Note: the PDK is modified. The flow below ran on ASAP7 with modified .lib files, in which the cells' delays, pin capacitances and power were randomly rescaled. The results are therefore not those of the original ASAP7. The other PDK files (.lef, .gds, wire RC) are unchanged.

`src/rtl/snake_dir_ctrl.sv`:
```
// Snake heading/game-state sequencer: edge-detected turn commands, turn filter, one turn applied per tick.
// Optional SNAKE_DIR_QUEUE_EN selects a QDEPTH-entry turn FIFO; otherwise a single overwriteable pending turn.
module snake_dir_ctrl #(
  parameter int         QDEPTH   = 2,
  parameter logic [1:0] INIT_DIR = 2'd1
) (
  input  logic       clk,
  input  logic       reset,
  input  logic       up,
  input  logic       down,
  input  logic       left,
  input  logic       right,
  input  logic       user_start,
  input  logic       cmd_reset,
  input  logic       tick,
  input  logic       collision,
  output logic [1:0] dir,
  output logic       step,
  output logic [1:0] game_state,
  output logic [3:0] q_level,
  output logic       dropped
);

  typedef enum logic [1:0] {IDLE = 2'd0, PLAYING = 2'd1, OVER = 2'd2} state_t;

  if (QDEPTH < 1 || QDEPTH > 8) begin : g_bad_qdepth
    $error("snake_dir_ctrl: QDEPTH must be 1..8");
  end

  state_t state, state_nxt;
  logic up_q, down_q, left_q, right_q, start_q, creset_q;
  logic up_ev, down_ev, left_ev, right_ev, start_ev, creset_ev;
  logic       dir_ev;
  logic [1:0] dir_new;
  logic [1:0] ref_dir;
  logic       filt_ok, load_init, do_tick, try_push, push, pop, drop;

  assign up_ev     = up & ~up_q;
  assign down_ev   = down & ~down_q;
  assign left_ev   = left & ~left_q;
  assign right_ev  = right & ~right_q;
  assign start_ev  = user_start & ~start_q;
  assign creset_ev = cmd_reset & ~creset_q;

  always_comb begin
    dir_ev  = up_ev | right_ev | down_ev | left_ev;
    dir_new = 2'd3;
    if (up_ev)         dir_new = 2'd0;
    else if (right_ev) dir_new = 2'd1;
    else if (down_ev)  dir_new = 2'd2;
  end

  always_comb begin
    state_nxt = state;
    if (creset_ev) begin
      state_nxt = IDLE;
    end else begin
      case (state)
        IDLE:    if (start_ev)  state_nxt = PLAYING;
        PLAYING: if (collision) state_nxt = OVER;
        OVER:    if (start_ev)  state_nxt = PLAYING;
        default:                state_nxt = IDLE;
      endcase
    end
  end

  // Entering IDLE or (re)entering PLAYING restores the heading and empties the turn buffer.
  assign load_init = creset_ev | ((state != PLAYING) & start_ev);
  assign do_tick   = (state == PLAYING) & ~creset_ev & ~collision & tick;
  assign try_push  = (state == PLAYING) & ~creset_ev & dir_ev;
  assign filt_ok   = (dir_new != ref_dir) & (dir_new != (ref_dir ^ 2'd2));

`ifdef SNAKE_DIR_QUEUE_EN
  localparam int PW = (QDEPTH > 1) ? $clog2(QDEPTH) : 1;
  localparam logic [PW-1:0] LAST = PW'(QDEPTH - 1);

  logic [1:0]    q_mem [QDEPTH];
  logic [PW-1:0] wr_ptr, rd_ptr, tail_ptr;
  logic [3:0]    q_cnt;

  assign tail_ptr = (wr_ptr == '0) ? LAST : wr_ptr - 1'b1;
  assign ref_dir  = (q_cnt != 4'd0) ? q_mem[tail_ptr] : dir;
  assign push     = try_push & filt_ok & (q_cnt != 4'(QDEPTH));
  assign drop     = try_push & ~push;
  assign pop      = do_tick & (q_cnt != 4'd0);
  assign q_level  = q_cnt;

  always_ff @(posedge clk) begin
    if (push) q_mem[wr_ptr] <= dir_new;
  end

  always_ff @(posedge clk) begin
    if (reset) begin
      dir    <= INIT_DIR;
      wr_ptr <= '0;
      rd_ptr <= '0;
      q_cnt  <= 4'd0;
    end else if (load_init) begin
      dir    <= INIT_DIR;
      wr_ptr <= '0;
      rd_ptr <= '0;
      q_cnt  <= 4'd0;
    end else begin
      if (pop) begin
        dir    <= q_mem[rd_ptr];
        rd_ptr <= (rd_ptr == LAST) ? '0 : rd_ptr + 1'b1;
      end
      if (push) wr_ptr <= (wr_ptr == LAST) ? '0 : wr_ptr + 1'b1;
      q_cnt <= q_cnt + 4'(push) - 4'(pop);
    end
  end
`else
  logic       pend_vld;
  logic [1:0] pend_dir;

  assign ref_dir = pend_vld ? pend_dir : dir;
  assign push    = try_push & filt_ok;
  assign drop    = try_push & ~filt_ok;
  assign pop     = do_tick & pend_vld;
  assign q_level = {3'b000, pend_vld};

  always_ff @(posedge clk) begin
    if (reset) begin
      dir      <= INIT_DIR;
      pend_vld <= 1'b0;
      pend_dir <= 2'd0;
    end else if (load_init) begin
      dir      <= INIT_DIR;
      pend_vld <= 1'b0;
    end else begin
      if (pop) begin
        dir      <= pend_dir;
        pend_vld <= 1'b0;
      end
      // A newer accepted turn replaces whatever is pending (push wins over a same-cycle pop).
      if (push) begin
        pend_vld <= 1'b1;
        pend_dir <= dir_new;
      end
    end
  end
`endif

  always_ff @(posedge clk) begin
    if (reset) begin
      state    <= IDLE;
      step     <= 1'b0;
      dropped  <= 1'b0;
      up_q     <= 1'b0;
      down_q   <= 1'b0;
      left_q   <= 1'b0;
      right_q  <= 1'b0;
      start_q  <= 1'b0;
      creset_q <= 1'b0;
    end else begin
      state    <= state_nxt;
      step     <= do_tick;
      dropped  <= drop;
      up_q     <= up;
      down_q   <= down;
      left_q   <= left;
      right_q  <= right;
      start_q  <= user_start;
      creset_q <= cmd_reset;
    end
  end

  assign game_state = state;

endmodule

```
`config.mk`:
```
export PLATFORM = asap7
export DESIGN_NAME = snake_dir_ctrl
export DESIGN_NICKNAME = d
export VERILOG_FILES = /design/src/rtl/snake_dir_ctrl.sv
export SDC_FILE = /design/constraint.sdc
export NUM_CORES = 1
export LEC_CHECK = 0
export ABC_AREA = 1
export BC_NLDM_LIB_FILES = /design/modified/asap7sc7p5t_AO_RVT_FF_nldm_211120.lib /design/modified/asap7sc7p5t_INVBUF_RVT_FF_nldm_220122.lib /design/modified/asap7sc7p5t_OA_RVT_FF_nldm_211120.lib /design/modified/asap7sc7p5t_SIMPLE_RVT_FF_nldm_211120.lib /design/modified/asap7sc7p5t_SEQ_RVT_FF_nldm_220123.lib
export BUFFER_PORTS_ARGS = -buffer_cell BUFx2_ASAP7_75t_R
export CORE_AREA = 1 1 6.2 6.4
export CORNER = BC
export CTS_CLUSTER_DIAMETER = 30
export DETAILED_ROUTE_END_ITERATION = 8
export DIE_AREA = 0 0 7.2 7.4
export MAX_ROUTING_LAYER = M5
export PLACE_DENSITY = 0.79
export SETUP_SLACK_MARGIN = 5.0
export SYNTH_ARGS = -nofsm -noshare
export SYNTH_HDL_FRONTEND = slang
export SYNTH_SLANG_ARGS = --single-unit
```
`constraint.sdc`:
```
# times in ps, capacitances in fF
create_clock -name clk -period 130 [get_ports clk]
set_input_delay 13 -clock clk [delete_from_list [all_inputs] [get_ports clk]]
set_output_delay 13 -clock clk [all_outputs]
set_load 0.5 [all_outputs]
```
`asap7_excerpts/config.mk`:
```
# Some lines of asap7/config.mk
# The design's config.mk overrides what is set with ?=.
export DONT_USE_CELLS          = *x1p*_ASAP7* *xp*_ASAP7*
export DONT_USE_CELLS          += SDF* ICG*
export PLACE_DENSITY ?= 0.60
export MIN_ROUTING_LAYER       ?= M2
export MIN_CLK_ROUTING_LAYER   ?= M4
export MAX_ROUTING_LAYER       ?= M7
```
`asap7_excerpts/tech.lef`:
```
# Some lines of asap7/lef/asap7_tech_1x_201209.lef
LAYER M1
  TYPE ROUTING ;
  DIRECTION VERTICAL ;
  PITCH 0.036 ;
  WIDTH 0.018 ;
END M1
LAYER M2
  TYPE ROUTING ;
  DIRECTION HORIZONTAL ;
  WIDTH 0.018 ;
  PITCH 0.045 0.036 ;
END M2
LAYER M3
  TYPE ROUTING ;
  DIRECTION VERTICAL ;
  PITCH 0.036 ;
  WIDTH 0.018 ;
END M3
LAYER M4
  TYPE ROUTING ;
  DIRECTION HORIZONTAL ;
  PITCH 0.048 ;
  WIDTH 0.024 ;
END M4
LAYER M5
  TYPE ROUTING ;
  DIRECTION VERTICAL ;
  PITCH 0.048 ;
  WIDTH 0.024 ;
END M5
LAYER M6
  TYPE ROUTING ;
  DIRECTION HORIZONTAL ;
  PITCH 0.064 ;
  WIDTH 0.032 ;
END M6
LAYER M7
  TYPE ROUTING ;
  DIRECTION VERTICAL ;
  PITCH 0.064 ;
  WIDTH 0.032 ;
  TYPE ROUTING ;
  DIRECTION VERTICAL ;
END M7
# Some lines of asap7/lef/asap7sc7p5t_28_R_1x_220121a.lef
SITE asap7sc7p5t
  CLASS CORE ;
  SIZE 0.054 BY 0.270 ;
END asap7sc7p5t
```
`asap7_excerpts/setRC.tcl`:
```
# Some lines of asap7/setRC.tcl
# kohm/um and fF/um, for estimates until the routed wires are extracted.
set_layer_rc -layer M2 -resistance 4.62311E-02 -capacitance 1.84542E-01
set_layer_rc -layer M3 -resistance 3.63251E-02 -capacitance 1.53955E-01
set_layer_rc -layer M4 -resistance 2.03083E-02 -capacitance 1.89434E-01
set_layer_rc -layer M5 -resistance 1.93005E-02 -capacitance 1.71593E-01
set_layer_rc -layer M6 -resistance 1.18619E-02 -capacitance 1.76146E-01
set_layer_rc -layer M7 -resistance 1.25311E-02 -capacitance 1.47030E-01
set_wire_rc -signal -resistance 3.23151E-02 -capacitance 1.73323E-01
set_wire_rc -clock -resistance 5.13971E-02 -capacitance 1.44549E-01
```
`asap7_excerpts/modified/cells.lib`:
```
/* Modified .lib (not the original ASAP7 values) */
/* Excerpt of the modified library that the flow read. Cells: for some kinds of gate, the type with
   the most total area after synthesis of run 1. It also covers part of the worst setup path after
   layout of run 1. Delay tables are given for some arcs of that path, cut to the rows and columns
   near its slews and loads. Of an arc's conditions, only those that set its delay on the path are
   kept. Further tables are examples, with their first few index points only. Units and nominal
   conditions, the same in each file, are given once. Everything else is left out. */
/* /design/modified/asap7sc7p5t_AO_RVT_FF_nldm_211120.lib (modified) */
library (asap7sc7p5t_AO_RVT_FF_nldm_211120) {
  delay_model : table_lookup;
  capacitive_load_unit (1,ff);
  leakage_power_unit : "1pW";
  time_unit : "1ps";
  voltage_unit : "1V";
  nom_voltage : 0.77;
  lu_table_template (delay_template_7x7_x1) {
    variable_1 : input_net_transition;
    variable_2 : total_output_net_capacitance;
  }
  cell (AOI21x1_ASAP7_75t_R) {
    area : 0.11664;
    leakage_power () {
      value : 84.8322;
    }
    pin (Y) {
      direction : output;
      function : "(!A1 * !B) + (!A2 * !B)";
      timing () {
        related_pin : "A1";
        timing_sense : negative_unate;
        timing_type : combinational;
        cell_rise (delay_template_7x7_x1) {
          index_1 ("5, 10");
          index_2 ("0.36, 0.72");
          values ( \
            "4.89387, 5.74358", \
            "5.66485, 6.60946" \
          );
        }
      }
    }
    pin (A1) {
      direction : input;
      capacitance : 1.35137;
      rise_capacitance : 1.33338;
      fall_capacitance : 1.35137;
    }
    pin (A2) {
      direction : input;
      capacitance : 1.18785;
      rise_capacitance : 1.18684;
      fall_capacitance : 1.18785;
    }
    pin (B) {
      direction : input;
      capacitance : 1.35337;
      rise_capacitance : 1.35337;
      fall_capacitance : 1.35065;
    }
  }
}
/* /design/modified/asap7sc7p5t_INVBUF_RVT_FF_nldm_220122.lib (modified) */
library (asap7sc7p5t_INVBUF_RVT_FF_nldm_211120) {
  lu_table_template (delay_template_7x7_x1) {
    variable_1 : input_net_transition;
    variable_2 : total_output_net_capacitance;
  }
  cell (BUFx2_ASAP7_75t_R) {
    area : 0.0729;
    leakage_power () {
      value : 132.207;
    }
    pin (Y) {
      direction : output;
      function : "A";
    }
    pin (A) {
      direction : input;
      capacitance : 0.652057;
      rise_capacitance : 0.652057;
      fall_capacitance : 0.651678;
    }
  }
  cell (BUFx3_ASAP7_75t_R) {
    area : 0.08748;
    pin (Y) {
      direction : output;
      function : "A";
      timing () {
        related_pin : "A";
        timing_sense : positive_unate;
        timing_type : combinational;
        cell_fall (delay_template_7x7_x1) {
          index_1 ("20, 40, 80");
          index_2 ("1.44, 2.88, 5.76, 11.52");
          values ( \
            "14.1737, 15.5243, 17.8046, 21.8471", \
            "18.0238, 19.4825, 21.864, 25.986", \
            "23.451, 25.0307, 27.5478, 31.7664" \
          );
        }
      }
    }
    pin (A) {
      direction : input;
      capacitance : 0.78367;
      rise_capacitance : 0.783504;
      fall_capacitance : 0.78367;
    }
  }
  cell (INVx1_ASAP7_75t_R) {
    area : 0.04374;
    leakage_power () {
      value : 35.8778;
    }
    pin (Y) {
      direction : output;
      function : "!A";
      timing () {
        related_pin : "A";
        timing_sense : negative_unate;
        timing_type : combinational;
        cell_rise (delay_template_7x7_x1) {
          index_1 ("5, 10");
          index_2 ("0.72, 1.44, 2.88");
          values ( \
            "6.07471, 8.38454, 12.9075", \
            "7.80342, 10.3514, 14.8541" \
          );
        }
      }
    }
    pin (A) {
      direction : input;
      capacitance : 0.970877;
      rise_capacitance : 0.970823;
      fall_capacitance : 0.970877;
    }
  }
}
/* /design/modified/asap7sc7p5t_OA_RVT_FF_nldm_211120.lib (modified) */
library (asap7sc7p5t_OA_RVT_FF_nldm_211120) {
  lu_table_template (delay_template_7x7_x1) {
    variable_1 : input_net_transition;
    variable_2 : total_output_net_capacitance;
  }
  cell (OAI21x1_ASAP7_75t_R) {
    area : 0.11664;
    leakage_power () {
      value : 159.34;
    }
    pin (Y) {
      direction : output;
      function : "(!A1 * !A2) + (!B)";
      timing () {
        related_pin : "B";
        timing_sense : negative_unate;
        timing_type : combinational;
        when : "(!A1 * A2)";
        cell_fall (delay_template_7x7_x1) {
          index_1 ("5, 10");
          index_2 ("1.44, 2.88, 5.76");
          values ( \
            "5.88147, 8.05949, 12.3711", \
            "6.93177, 9.1003, 13.4413" \
          );
        }
      }
    }
    pin (A1) {
      direction : input;
      capacitance : 1.87121;
      rise_capacitance : 1.87121;
      fall_capacitance : 1.84963;
    }
    pin (A2) {
      direction : input;
      capacitance : 1.62917;
      rise_capacitance : 1.62719;
      fall_capacitance : 1.62917;
    }
    pin (B) {
      direction : input;
      capacitance : 2.08212;
      rise_capacitance : 2.08119;
      fall_capacitance : 2.08212;
    }
  }
}
/* /design/modified/asap7sc7p5t_SIMPLE_RVT_FF_nldm_211120.lib (modified) */
library (asap7sc7p5t_SIMPLE_RVT_FF_nldm_250407) {
  lu_table_template (delay_template_7x7) {
    variable_1 : input_net_transition;
    variable_2 : total_output_net_capacitance;
  }
  power_lut_template (power_template_7x7) {
    variable_1 : input_transition_time;
    variable_2 : total_output_net_capacitance;
  }
  cell (AND2x2_ASAP7_75t_R) {
    area : 0.08748;
    cell_leakage_power : 138.912;
    leakage_power () {
      value : 138.912;
    }
    pin (Y) {
      direction : output;
      function : "(A * B)";
      timing () {
        related_pin : "A";
        timing_sense : positive_unate;
        timing_type : combinational;
        cell_rise (delay_template_7x7) {
          index_1 ("5, 10, 20");
          index_2 ("1.44, 2.88, 5.76");
          values ( \
            "9.08908, 10.6454, 13.3301", \
            "9.69575, 11.2506, 13.9317", \
            "10.7785, 12.3415, 15.0306" \
          );
        }
      }
      internal_power () {
        related_pin : "B";
        rise_power (power_template_7x7) {
          index_1 ("5, 10");
          index_2 ("1.44, 2.88");
          values ( \
            "0.635221, 0.656434", \
            "0.625616, 0.644158" \
          );
        }
      }
    }
    pin (A) {
      direction : input;
      capacitance : 0.599459;
      rise_capacitance : 0.599459;
      fall_capacitance : 0.58749;
    }
    pin (B) {
      direction : input;
      capacitance : 0.611632;
      rise_capacitance : 0.610707;
      fall_capacitance : 0.611632;
    }
  }
  cell (NAND2x1_ASAP7_75t_R) {
    area : 0.08748;
    cell_leakage_power : 121.218;
    leakage_power () {
      value : 121.218;
    }
    pin (Y) {
      direction : output;
      function : "(!A) + (!B)";
      internal_power () {
        related_pin : "B";
        rise_power (power_template_7x7) {
          index_1 ("5, 10");
          index_2 ("0.72, 1.44");
          values ( \
            "0.202014, 0.220866", \
            "0.184248, 0.200605" \
          );
        }
      }
    }
    pin (A) {
      direction : input;
      capacitance : 1.4782;
      rise_capacitance : 1.4782;
      fall_capacitance : 1.43207;
    }
    pin (B) {
      direction : input;
      capacitance : 1.48035;
      rise_capacitance : 1.47815;
      fall_capacitance : 1.48035;
    }
  }
  cell (NAND2x2_ASAP7_75t_R) {
    area : 0.1458;
    pin (Y) {
      direction : output;
      function : "(!A) + (!B)";
      timing () {
        related_pin : "B";
        timing_sense : negative_unate;
        timing_type : combinational;
        cell_rise (delay_template_7x7) {
          index_1 ("5, 10");
          index_2 ("1.44, 2.88, 5.76");
          values ( \
            "5.01061, 6.66957, 9.82215", \
            "6.25915, 7.9331, 11.1007" \
          );
        }
      }
    }
    pin (A) {
      direction : input;
      capacitance : 2.87575;
      rise_capacitance : 2.87575;
      fall_capacitance : 2.78958;
    }
    pin (B) {
      direction : input;
      capacitance : 3.04381;
      rise_capacitance : 3.03859;
      fall_capacitance : 3.04381;
    }
  }
  cell (NOR2x1_ASAP7_75t_R) {
    area : 0.08748;
    cell_leakage_power : 62.8459;
    leakage_power () {
      value : 62.8459;
    }
    pin (Y) {
      direction : output;
      function : "(!A * !B)";
      timing () {
        related_pin : "A";
        timing_sense : negative_unate;
        timing_type : combinational;
        cell_rise (delay_template_7x7) {
          index_1 ("5, 10, 20");
          index_2 ("0.72, 1.44");
          values ( \
            "4.87375, 6.23068", \
            "5.74918, 7.14942", \
            "6.87701, 8.54648" \
          );
        }
      }
    }
    pin (A) {
      direction : input;
      capacitance : 1.62327;
      rise_capacitance : 1.5686;
      fall_capacitance : 1.62327;
    }
    pin (B) {
      direction : input;
      capacitance : 1.64524;
      rise_capacitance : 1.64524;
      fall_capacitance : 1.64232;
    }
  }
  cell (NOR2x2_ASAP7_75t_R) {
    area : 0.1458;
    pin (Y) {
      direction : output;
      function : "(!A * !B)";
      timing () {
        related_pin : "B";
        timing_sense : negative_unate;
        timing_type : combinational;
        cell_rise (delay_template_7x7) {
          index_1 ("5, 10, 20");
          index_2 ("1.44, 2.88");
          values ( \
            "4.32401, 5.72935", \
            "5.31105, 6.80145", \
            "6.57284, 8.54705" \
          );
        }
      }
    }
    pin (A) {
      direction : input;
      capacitance : 3.14138;
      rise_capacitance : 3.03778;
      fall_capacitance : 3.14138;
    }
    pin (B) {
      direction : input;
      capacitance : 3.3176;
      rise_capacitance : 3.3176;
      fall_capacitance : 3.31132;
    }
  }
  cell (OR2x2_ASAP7_75t_R) {
    area : 0.08748;
    cell_leakage_power : 106.799;
    leakage_power () {
      value : 106.799;
    }
    pin (Y) {
      direction : output;
      function : "(A) + (B)";
      timing () {
        related_pin : "A";
        timing_sense : positive_unate;
        timing_type : combinational;
        cell_rise (delay_template_7x7) {
          index_1 ("5, 10");
          index_2 ("1.44, 2.88, 5.76");
          values ( \
            "14.855, 17.3046, 21.6227", \
            "16.4782, 18.9213, 23.2475" \
          );
        }
      }
    }
    pin (A) {
      direction : input;
      capacitance : 0.597084;
      rise_capacitance : 0.583971;
      fall_capacitance : 0.597084;
    }
    pin (B) {
      direction : input;
      capacitance : 0.594924;
      rise_capacitance : 0.594924;
      fall_capacitance : 0.59433;
    }
  }
  cell (TIELOx1_ASAP7_75t_R) {
    area : 0.04374;
    cell_leakage_power : 2.03477;
    leakage_power () {
      value : 2.03477;
    }
    pin (L) {
      direction : output;
      function : "0";
    }
  }
  cell (XOR2x2_ASAP7_75t_R) {
    area : 0.16038;
    cell_leakage_power : 206.613;
    leakage_power () {
      value : 206.613;
    }
    pin (Y) {
      direction : output;
      function : "(A * !B) + (!A * B)";
      timing () {
        related_pin : "B";
        timing_sense : positive_unate;
        timing_type : combinational;
        when : "!A";
        cell_fall (delay_template_7x7) {
          index_1 ("5, 10, 20");
          index_2 ("2.88, 5.76, 11.52");
          values ( \
            "13.6611, 16.3706, 21.0791", \
            "14.4252, 17.1372, 21.8495", \
            "15.9146, 18.6266, 23.3357" \
          );
        }
      }
    }
    pin (A) {
      direction : input;
      capacitance : 1.0257;
      rise_capacitance : 0.946281;
      fall_capacitance : 1.0257;
    }
    pin (B) {
      direction : input;
      capacitance : 1.11419;
      rise_capacitance : 1.11419;
      fall_capacitance : 1.10746;
    }
  }
}
/* /design/modified/asap7sc7p5t_SEQ_RVT_FF_nldm_220123.lib (modified) */
library (asap7sc7p5t_SEQ_RVT_FF_nldm_220123) {
  lu_table_template (delay_template_7x7) {
    variable_1 : input_net_transition;
    variable_2 : total_output_net_capacitance;
  }
  power_lut_template (passive_power_template_7x1) {
    variable_1 : input_transition_time;
  }
  cell (DFFHQNx1_ASAP7_75t_R) {
    area : 0.2916;
    leakage_power () {
      value : 206.456;
    }
    pin (QN) {
      direction : output;
      function : "IQN";
    }
    pin (CLK) {
      direction : input;
      capacitance : 0.579431;
      rise_capacitance : 0.574368;
      fall_capacitance : 0.579431;
      internal_power () {
        when : "(!D * !QN)";
        fall_power (passive_power_template_7x1) {
          index_1 ("5, 10, 20");
          values ( \
            "0.576651, 0.571996, 0.567854" \
          );
        }
      }
    }
    pin (D) {
      direction : input;
      capacitance : 0.689698;
      rise_capacitance : 0.689698;
      fall_capacitance : 0.687374;
    }
    ff (IQN,IQNN) {
      clocked_on : "CLK";
      next_state : "!D";
    }
  }
  cell (DFFHQNx2_ASAP7_75t_R) {
    area : 0.30618;
    pin (QN) {
      direction : output;
      function : "IQN";
      timing () {
        related_pin : "CLK";
        timing_sense : non_unate;
        timing_type : rising_edge;
        cell_fall (delay_template_7x7) {
          index_1 ("5, 10, 20");
          index_2 ("1.44, 2.88");
          values ( \
            "46.2936, 51.0335", \
            "48.0864, 52.8233", \
            "51.2581, 55.9941" \
          );
        }
      }
    }
    pin (CLK) {
      direction : input;
      capacitance : 0.579374;
      rise_capacitance : 0.574331;
      fall_capacitance : 0.579374;
    }
    pin (D) {
      direction : input;
      capacitance : 0.689924;
      rise_capacitance : 0.689924;
      fall_capacitance : 0.68757;
    }
    ff (IQN,IQNN) {
      clocked_on : "CLK";
      next_state : "!D";
    }
  }
}
```
Results with the modified .lib:
**Cells and area after synthesis of run 1, for the excerpt's cell types**

Instances and area:

| cell | count | total area (sq um) |
|---|---|---|
| DFFHQNx1 | 15 | 4.374 |
| AND2x2 | 14 | 1.225 |
| NAND2x1 | 7 | 0.612 |
| OAI21x1 | 4 | 0.467 |
| AOI21x1 | 3 | 0.350 |
| NOR2x1 | 4 | 0.350 |
| XOR2x2 | 2 | 0.321 |
| INVx1 | 7 | 0.306 |
| BUFx2 | 4 | 0.292 |
| NAND2x2 | 2 | 0.292 |
| NOR2x2 | 1 | 0.146 |
| OR2x2 | 1 | 0.087 |
| TIELOx1 | 1 | 0.044 |
| types not in the excerpt (13) | 21 | 2.406 |
| all cells | 86 | 11.270 |

**Slew, load and delay along the final worst setup path of run 1**

With extracted wires. A load is pins plus wire; the timer also models wire resistance, so a delay can differ from the table's value at that load.

- Path kind: register to register
- Clock arrival at the launching flip-flop: 27.2 ps

Arc by arc:

| cell | pins | transitions | wire delay to the input (ps) | slew at the input (ps) | load capacitance (fF) | cell delay (ps) |
|---|---|---|---|---|---|---|
| DFFHQNx2 | CLK->QN | rise->fall | 0.0 | 17.6 | 1.84 | 51.7 |
| BUFx3 | A->Y | fall->fall | 0.2 | 20.2 | 3.79 | 16.2 |
| NAND2x2 | B->Y | fall->rise | 0.3 | 8.7 | 2.13 | 6.7 |
| OAI21x1 | B->Y | rise->fall | 0.2 | 9.5 | 2.15 | 7.8 |
| XOR2x2 | B->Y | fall->fall | 0.2 | 10.7 | 5.92 | 17.1 |
| NOR2x2 | B->Y | fall->rise | 0.4 | 13.1 | 2.67 | 7.0 |
| NOR2x1 | B->Y | rise->fall | 0.2 | 9.6 | 1.80 | 6.9 |
| NOR2x1 | A->Y | fall->rise | 0.2 | 9.5 | 0.72 | 5.7 |

- Arrival time: 148.0 ps
- Required time: 149.6 ps
- Path slack: 1.6 ps

Results with the modified .lib:
==> flow_summary_export.csv, run 1 <==
group,metric,value,unit
status,status,"finished clean",
global_route,grt_pass1_vias,835,
route,viasPerCell,4.57,
route,routed_wl,166,µm
clock_network,cts.reportedPaths.clkPinSlew,18,ps
pwr,power_density,21700,nW/µm²
synth,ys_seq_area_share,38.8,%
route,num_vias,763,
global_route,grt_pass1_wl,294,µm
floorplanning,row_count,19,
timing,final-max-slew-violation-count,0,
floorplanning,io_pins,20,
timing,finalClockSkew,1.91,ps
global_route,track_usage,5.77,%
floorplanning,die_h,7.40,µm
place,dpl.hpwl,132,µm
route,drtPass1Iterations,2,
finish,fin_util,60.3,%
floorplanning,dieArea,53.3,µm²
place,dp_cells,144,
setup_path,worst-setup-path-type,"flop to flop",
flow_run,drv_cap,0,
timing,rsz0062_at_grt,"yes",
route,drc,0,
synth,ys_types,26,
setup_path,cp.required,150,ps
timing,slew_headroom,88.7,%
synth,ys_warn_count,1,
synth,ys_seq_elements,15,
finish,final_area,15.9,µm²
clock_network,cts_tree,"done",
setup_path,critPathMaxFanout,3,
place,dpl_cell_area,13.9,µm²
finish,layoutNonFillerInstCount,167,
timing,setup_viol,0,
clock_network,htreeDepth,1,
timing,tns,0,ps
setup_path,startpoint_type,"flop",
timing,min_period,128,ps
floorplanning,die_width,7.20,µm
pwr,p_leak,16.7,nW
timing,tightest_slew,36.3,ps
floorplanning,start_util,42.8,%
finish,nets,140,
clock_network,cts_sinks,15,
finish,diodes,0,
hold_path,hp-class,"input port to flop",
clock_network,cts_max_path_buffers,2,
global_route,grt_max_degree,11,
finish,layout-drive-gt1-share,62.8,%
timing,fin_crit_sh,98.8,%
timing,hold_violations,0,
floorplanning,core_area,26.3,µm²
route,routedWlPerCell,0.994,µm
route,drt_iter0_markers,9,
clock_network,insertion_delay,27,ps
synth,synth.cell_area,11.3,µm²
setup_path,end_kind,"flop",
clock_network,cts_root_buf,"BUFx2",
place,routabilityCongestion,0.508,
synth,syn_area_per_cell,0.131,µm²
finish,area_growth,40.8,%
setup_path,critPathArrivalTime,148,ps
route,postRouteAntennaNets,0,
synth,syn_inst,86,
place,io_buffer_count,16,
pwr,finalPower,0.000345,W
clock_network,cts_buffers,3,
pwr,ir_drop,7660,µV
timing,clock.fmax,7.79,GHz
global_route,grt_overflow,0,
## cell families (layout without fill, tap and decap cells)
logic type | Yosys count | in the layout | synth area share (%)
flip-flops | 15 | 15 | 38.8
XOR/XNOR | 2 | 2 | 2.85
other | 1 | 3 | 0.388
AO/OA/AOI/OAI | 14 | 14 | 13.5
AND/OR/NAND/NOR | 38 | 38 | 34.9
buffers and inverters | 16 | 57 | 9.57
## area by class of cell
| type | count | area (µm²) |
|---|---|---|
| clock buffer | 4 | 0.292 |
| timing repair buffer | 42 | 3.50 |
| tie | 3 | 0.131 |
| inverter | 11 | 0.656 |
| sequential | 15 | 4.40 |
| fill | 145 | 10.5 |
| multi-input combinational | 54 | 5.77 |
| tap | 38 | 1.11 |
## final timing paths
check,start,end,slack [ps],cells after the start
worst max-delay path,dir[0],pend_dir[0],2,7
worst min-delay path,collision,game_state[1],1,3
worst max register to register,dir[0],pend_dir[0],2,7
worst min register to register,pend_dir[1],dir[1],48,2
## state kept, by name (all words and copies together) (netlist names)
name        flops
left_q          1
dir             2
right_q         1
creset_q        1
game_state      2
step            1
pend_vld        1
up_q            1
pend_dir        2
start_q         1
down_q          1
dropped         1
## cells in the mapped netlist
cell      instances  share of area, %
NOR2x2            1               1.3
AND2x4            2               2.6
BUFx6f            1               1.3
NAND2x2           2               2.6
INVx6             1               1.0
DFFHQNx1         15                39
INVx1             7               2.7
BUFx2             4               2.6
INVx3             1              0.65
TIELOx1           1              0.39
OAI21x1           4               4.1
NAND3x1           1               1.4
NAND2x1           7               5.4
NOR2x1            4               3.1
XOR2x2            2               2.8
AND3x1            3               2.3
AND2x2           14                11
AO22x1            1               1.2
AND3x4            2               3.6
AND3x2            1              0.91
AOI21x1           3               3.1
OR2x2             1              0.78
INVx2             1              0.52
INVx4             1              0.78
AO21x1            3               2.3
OA21x2            3               2.7
## report_power, final
part | total, W | leakage, nW | internal [W] | switching, W
clock network | 0.000115 | 0.264 | 0.0000537 | 0.0000611
registers | 0.000146 | 3.37 | 0.000141 | 0.00000453
logic | 0.0000842 | 13.0 | 0.0000459 | 0.0000382
total | 0.000345 | 16.7 | 0.000241 | 0.000104
## layer usage
| layer | wire (µm) | up-vias | GRT usage (%) |
|---|---|---|---|
| M2 | 58 | 372 | 7.25 |
| M7 | 0 | - | - |
| M1 | - | 345 | - |
| M4 | 15 | 15 | 2.15 |
| M6 | 0 | 0 | - |
| M3 | 81 | 31 | 9.63 |
| M5 | 10 | 0 | 2.68 |
## cells in the final DEF (no fill, tap or decap), types with 3 or more instances in the layout
| cell type | count |
|---|---|
| BUFx2 | 32 |
| OA21x2 | 3 |
| AO21x1 | 3 |
| AND3x1 | 3 |
| AND2x2 | 14 |
| NAND2x1 | 7 |
| INVx1 | 6 |
| BUFx3 | 10 |
| BUFx6f | 4 |
| TIELOx1 | 3 |
| NOR2x1 | 4 |
| DFFHQNx1 | 13 |
| OAI21x1 | 4 |
| AOI21x1 | 3 |
## per-stage QoR
stage | hold WS, ps | worst slack (ps)
CTS | 1.33 | 0.857
global placement | 19.7 | -4.20
global route | 0.532 | -1.91
floorplan | 9.48 | -6.65
detailed placement | 19.5 | -5.47
finish | 1.13 | 1.61
## repair_timing
| action | in CTS | in global routing |
|---|---|---|
| hold buffers | 14 | 0 |
| hold endpoints to repair | 8 | 0 |
| endpoints found under the setup margin | 8 | 10 |
| setup buffers | 3 | 2 |
| pin swaps | 3 | 1 |
| resized for setup | 0 | 7 |
## worst max-delay path: stages (launching register included)
cell and delay [ps]:
DFFHQNx2 52, BUFx3 16, NAND2x2 7, OAI21x1 8, XOR2x2 17, NOR2x2 7, NOR2x1 7, NOR2x1 6
Power figures use the tool's default switching activity.
==> run 2: changes to the inputs <==
CORE_AREA = 2 2 7.2 7.4   (was 1 1 6.2 6.4)
DIE_AREA = 0 0 9.2 9.4   (was 0 0 7.2 7.4)
Results with the modified .lib:
==> run 2 against run 1 <==
  * Combinational power rose by 9.0%
  * Wire length up 23%
  * First-iteration DRC count is 22% higher
  * Maximum frequency fell by 0.20%
  * Sequential power about the same
  * Final cell count grew 3.0%
  * Flip-flop and latch count unchanged
  * Sequential share of layout area shrank 0.82 points
  * Non-clock buffer count increased by 5
  * Hold slack improved by 0.49 ps
  * Clock-buffer cell count unchanged
  * Critical path depth fell by 3
==> flow_summary_export.csv, run 2 (synthesis results as in run 1) <==
group,metric,value,unit
clock_network,insertion_delay,27,ps
setup_path,regToRegSetupSlack,2,ps
floorplanning,io_pins,20,
global_route,grt_max_degree,10,
setup_path,critical_path.max_stage_delay,45,ps
pwr,p_leak,17.4,nW
floorplanning,row_count,19,
route,postRouteAntennaNets,0,
finish,fillers,153,
route,drt_iter0_markers,11,
pwr,power_density,21600,nW/µm²
finish,layout_common_cells,"30 x BUFx2, 17 x BUFx3, 14 x AND2x2",
flow_run,drv_cap,0,
clock_network,cts.reportedPaths.clkPinSlew,17,ps
global_route,grt_pass1_vias,841,
pwr,ir_drop,6610,µV
clock_network,cts_root_buf,"BUFx2",
setup_path,cp_common_cell,"BUFx6f",
global_route,track_usage,4.06,%
hold_path,hold_end,"game_state[1]",
finish,diodes,0,
route,drtPass1Iterations,2,
finish,nets,145,
route,num_vias,783,
pwr,clkPwrFrac,32.7,%
global_route,grt_pass1_wl,345,µm
place,dp_cells,148,
setup_path,cp.required,117,ps
route,routed_wl,204,µm
setup_path,r2r_start,"pend_dir[0]",
hold_path,hp-class,"input port to flop",
setup_path,startpoint,"game_state[0]",
clock_network,cts_max_path_buffers,2,
setup_path,worst-setup-path-type,"flop to primary output",
floorplanning,die_width,9.20,µm
place,io_buffer_count,16,
timing,tns,0,ps
floorplanning,start_util,42.8,%
setup_path,critPathArrivalTime,116,ps
setup_path,reg2regPathDepth,5,
finish,area_growth,45.0,%
route,wl_m4,13,µm
pwr,seqPwrFrac,41.3,%
hold_path,whs_path_depth,3,
timing,fin_crit_sh,99.0,%
timing,final-max-slew-violation-count,0,
place,dpl.hpwl,168,µm
global_route,grt_overflow,0,
route,m3RoutedLength,99,µm
floorplanning,dieArea,86.5,µm²
timing,setup_viol,0,
route,routedWlPerCell,1.19,µm
timing,tightest_slew,36.6,ps
clock_network,cts_sinks,15,
pwr,finalPower,0.000353,W
finish,multiInputGateArea,5.77,µm²
timing,hold_violations,0,
hold_path,min_from,"collision",
timing,slew_headroom,88.6,%
timing,rsz0062_at_grt,"yes",
route,drc,0,
timing,hold_ws,1.63,ps
status,status,"finished clean",
pwr,p_sw_share,30.1,%
timing,clock.fmax,7.77,GHz
floorplanning,die_h,9.40,µm
setup_path,timing.rr.end,"pend_vld",
clock_network,htreeDepth,1,
clock_network,cts_buffers,3,
finish,layoutNonFillerInstCount,172,
route,drt-m2-wl,74,µm
finish,layout.area.seq,4.40,µm²
setup_path,end_kind,"primary output",
floorplanning,core_area,26.3,µm²
pwr,comb_power_share,26.0,%
timing,finalClockSkew,1.87,ps
timing,min_period,129,ps
setup_path,critPathMaxFanout,3,
finish,fin_util,62.1,%
setup_path,crit_path_cell_trace,"BUFx3 > INVx4 > BUFx6f > BUFx6f",
pwr,p_sw,0.000106,W
setup_path,startpoint_type,"flop",
route,viasPerCell,4.55,
setup_path,critPathSlowestCell,"DFFHQNx1",
finish,layout_commonest_cell,"BUFx2",
place,routabilityCongestion,0.532,
finish,layout-drive-gt1-share,64.2,%
pwr,p_int,0.000246,W
clock_network,cts_tree,"done",
-- run 2: cell types whose count changed in the layout (fill, tap and decap cells not counted) --
cell,before,now
INVx3,1,0
BUFx2,32,30
INVx4,1,2
BUFx3,10,17
-- run 2: worst max path at each step --
stage | end | cells past startpoint | slack, ps
6_report | game_state[0] | 4 | 1
3_3_place_gp | pend_dir[1] | 5 | -0.4
5_1_grt | game_state[0] | 4 | -2
2_1_floorplan | dir[1] | 5 | -7
3_5_place_dp | pend_vld | 5 | -2
4_1_cts | game_state[0] | 4 | 0.9
-- run 2: stage by stage --
step	setup WS, ps	cell area, µm²
final	1.36	16.3
after global routing	-2.33	16.3
after CTS	0.881	16.2
after detailed placement	-2.19	14.2
after global placement	-0.414	14.2
after floorplan	-6.65	11.4
-- run 2: power groups by stage --
stage	Combinational, W	Sequential, W	Clock [W]
after floorplan	0.0000523	0.000151	0
after global placement	0.0000726	0.000150	0
after detailed placement	0.0000735	0.000151	0
after CTS	0.0000907	0.000146	0.000117
after global routing	0.0000947	0.000146	0.000123
final	0.0000918	0.000146	0.000115
-- run 2: what timing repair did --
item	4_1_cts	5_1_grt
hold endpoints to repair	7	0
endpoints found under the setup margin	6	11
pin swaps	4	4
hold buffers	13	0
gates resized for setup	5	4
setup buffers	6	1
-- run 2: cell type report --
type                            count  share of cell area (%)
Clock buffer                        4                    1.78
Sequential cell                    15                    26.9
Tap cell                           38                    6.78
Multi-Input combinational cell     54                    35.3
Tie cell                            3                   0.803
Inverter                           11                    4.10
Timing Repair Buffer               47                    24.3
-- run 2: worst max-delay path: cells and delay by family, from the launching register on --
family,cells,cell delay (ps)
DFF,1,45
buffers and inverters,4,43
-- run 2: per-layer routing --
metal / track usage (%) / up-vias / part of all wire [%]
M3: 6.40 / 25 / 49
M1: - / 355 / -
M2: 5.26 / 389 / 36
M4: 1.65 / 14 / 6.4
M5: 1.99 / 0 / 8.3
M6: - / 0 / 0
M7: - / - / 0
==> run 3: changes to the inputs <==
CELL_PAD_IN_SITES_DETAIL_PLACEMENT = 2   (was not set)
CELL_PAD_IN_SITES_GLOBAL_PLACEMENT = 2   (was not set)
CORE_AREA = 2 2 8.3 8.5   (was 2 2 7.2 7.4)
DIE_AREA = 0 0 10.3 10.5   (was 0 0 9.2 9.4)
PLACE_DENSITY = 0.82   (was 0.79)
SKIP_CTS_REPAIR_TIMING = 1   (was not set)
Results with the modified .lib:
==> run 3 against run 2 <==
  * The run now ends with setup timing unresolved
  * Die area increased by 25%
  * Total power decreased by 2.6%
  * Design area decreased by 0.18%
  * Final cell count increased by 3.5%
  * Flip-flop and latch count unchanged
  * Register-to-register slack got worse by 8 ps
  * Setup slack got worse by 8.1 ps
  * Global-route usage decreased by 0.47 points
  * Maximum frequency decreased by 5.9%
  * Wire length increased by 19%
  * Largest cell class unchanged
  * Highest routed layer unchanged
==> flow_summary_export.csv, run 3 (synthesis results as in run 1) <==
group,metric,value,unit
setup_path,r2r_start,"game_state[0]",
pwr,ir_drop,5190,µV
finish,area_growth,44.8,%
route,routed_wl,243,µm
route,num_vias,798,
flow_run,drv_cap,0,
global_route,grt_pass1_wl,375,µm
timing,setup_slack,-6.75,ps
route,drt-m2-wl,75,µm
place,place_worst_setup_slack,-7.77,ps
timing,fin_crit_sh,105,%
status,status,"finished, violations left",
place,dpl.hpwl,203,µm
setup_path,worst-setup-path-type,"flop to primary output",
global_route,grt_pass1_vias,844,
timing,finalClockSkew,2.36,ps
finish,layout_commonest_cell,"BUFx2",
setup_path,reg2regPathDepth,7,
setup_path,startpoint_type,"flop",
route,viasPerCell,4.48,
setup_path,crit_end,"game_state[0]",
pwr,power_density,21100,nW/µm²
setup_path,timing.rr.end,"pend_dir[0]",
route,drt_iter0_markers,2,
floorplanning,dieArea,108,µm²
place,dpl_cell_area,14.3,µm²
floorplanning,core_area,38.6,µm²
finish,nets,143,
pwr,p_leak,16.9,nW
global_route,grt_overflow,0,
finish,fillers,246,
clock_network,cts_root_buf,"BUFx2",
floorplanning,die_width,10.3,µm
floorplanning,die_h,10.5,µm
global_route,grt_max_degree,10,
timing,rsz0062_at_grt,"yes",
clock_network,cts_sinks,15,
finish,layout_common_cells,"30 x BUFx2, 15 x BUFx3, 14 x AND2x2",
clock_network,cts.reportedPaths.clkPinSlew,20,ps
pwr,p_int,0.000232,W
setup_path,regToRegSetupSlack,-7,ps
timing,min_period,137,ps
timing,hold_ws,3.90,ps
global_route,track_usage,3.59,%
route,postRouteAntennaNets,0,
route,m3RoutedLength,130,µm
route,drtPass1Iterations,4,
timing,clock.fmax,7.31,GHz
timing,hold_violations,0,
hold_path,hp-class,"input port to flop",
floorplanning,row_count,23,
timing,setup_viol,6,
setup_path,critPathMaxFanout,3,
pwr,p_sw,0.000112,W
clock_network,cts_tree,"done",
route,drc,0,
pwr,seqPwrFrac,42.7,%
floorplanning,io_pins,20,
clock_network,cts_buffers,3,
clock_network,insertion_delay,28,ps
floorplanning,start_util,29.2,%
finish,fin_util,42.3,%
setup_path,cp.required,117,ps
status,violations,"setup timing",
timing,tns,-25.0,ps
timing,slew_headroom,88.1,%
clock_network,htreeDepth,1,
route,wl_m4,16,µm
clock_network,cts_max_path_buffers,2,
setup_path,end_kind,"primary output",
place,routabilityCongestion,0.515,
setup_path,critPathArrivalTime,124,ps
finish,layout-drive-gt1-share,64.4,%
timing,tightest_slew,38.1,ps
pwr,comb_power_share,25.2,%
pwr,p_sw_share,32.5,%
finish,diodes,0,
timing,final-max-slew-violation-count,0,
finish,final_area,16.3,µm²
place,io_buffer_count,16,
pwr,clkPwrFrac,32.1,%
setup_path,startpoint,"game_state[0]",
route,routedWlPerCell,1.37,µm
-- run 3: cell types whose count changed in the layout (fill, tap and decap cells not counted), sizes merged --
cell,delta
BUF,-3
INV,+1
-- run 3: how the worst min path moves through the flow --
stage | start | to | depth (start not counted)
after floorplan | cmd_reset | creset_q | 1
after global placement | user_start | start_q | 2
after detailed placement | user_start | start_q | 2
after CTS | user_start | start_q | 2
after global routing | tick | step | 4
final | tick | step | 4
-- run 3: cell type report --
cell class              instances  area (µm²)  area share [%]
clock buffers                   3       0.219            1.34
clock inverters                 1      0.0583           0.357
inverters                      11       0.656            4.02
multi-input cells              54        5.77            35.4
flip-flops and latches         15        4.42            27.1
well taps                      46        1.34            8.22
tie cells                       3       0.131           0.804
repair buffers                 45        3.72            22.8
-- run 3: routing by layer --
metal | GRT usage [%] | part of all wire (%) | vias to the layer above
M7 | - | 0 | -
M1 | - | - | 351
M5 | 2.26 | 8.2 | 0
M3 | 6.40 | 53 | 23
M4 | 0.948 | 6.6 | 12
M6 | - | 0 | 0
M2 | 3.87 | 31 | 412
-- run 3: worst max-delay path: stages, from the launching register on --
cell	delay, ps
DFFHQNx2	60
INVx4	14
BUFx6f	12
BUFx3	9
-- run 3: power groups by stage --
stage                     sequential [W]  combinational, W  clock, W
after global routing            0.000147         0.0000908  0.000118
after detailed placement        0.000152         0.0000721         0
after floorplan                 0.000151         0.0000523         0
after CTS                       0.000146         0.0000723  0.000112
after global placement          0.000151         0.0000712         0
final                           0.000147         0.0000866  0.000110
-- run 3: metrics by stage --
step | power [W] | std cells
after floorplan | 0.000204 | 88
after global placement | 0.000223 | 155
after detailed placement | 0.000224 | 155
after CTS | 0.000331 | 159
after global routing | 0.000356 | 178
final | 0.000344 | 178
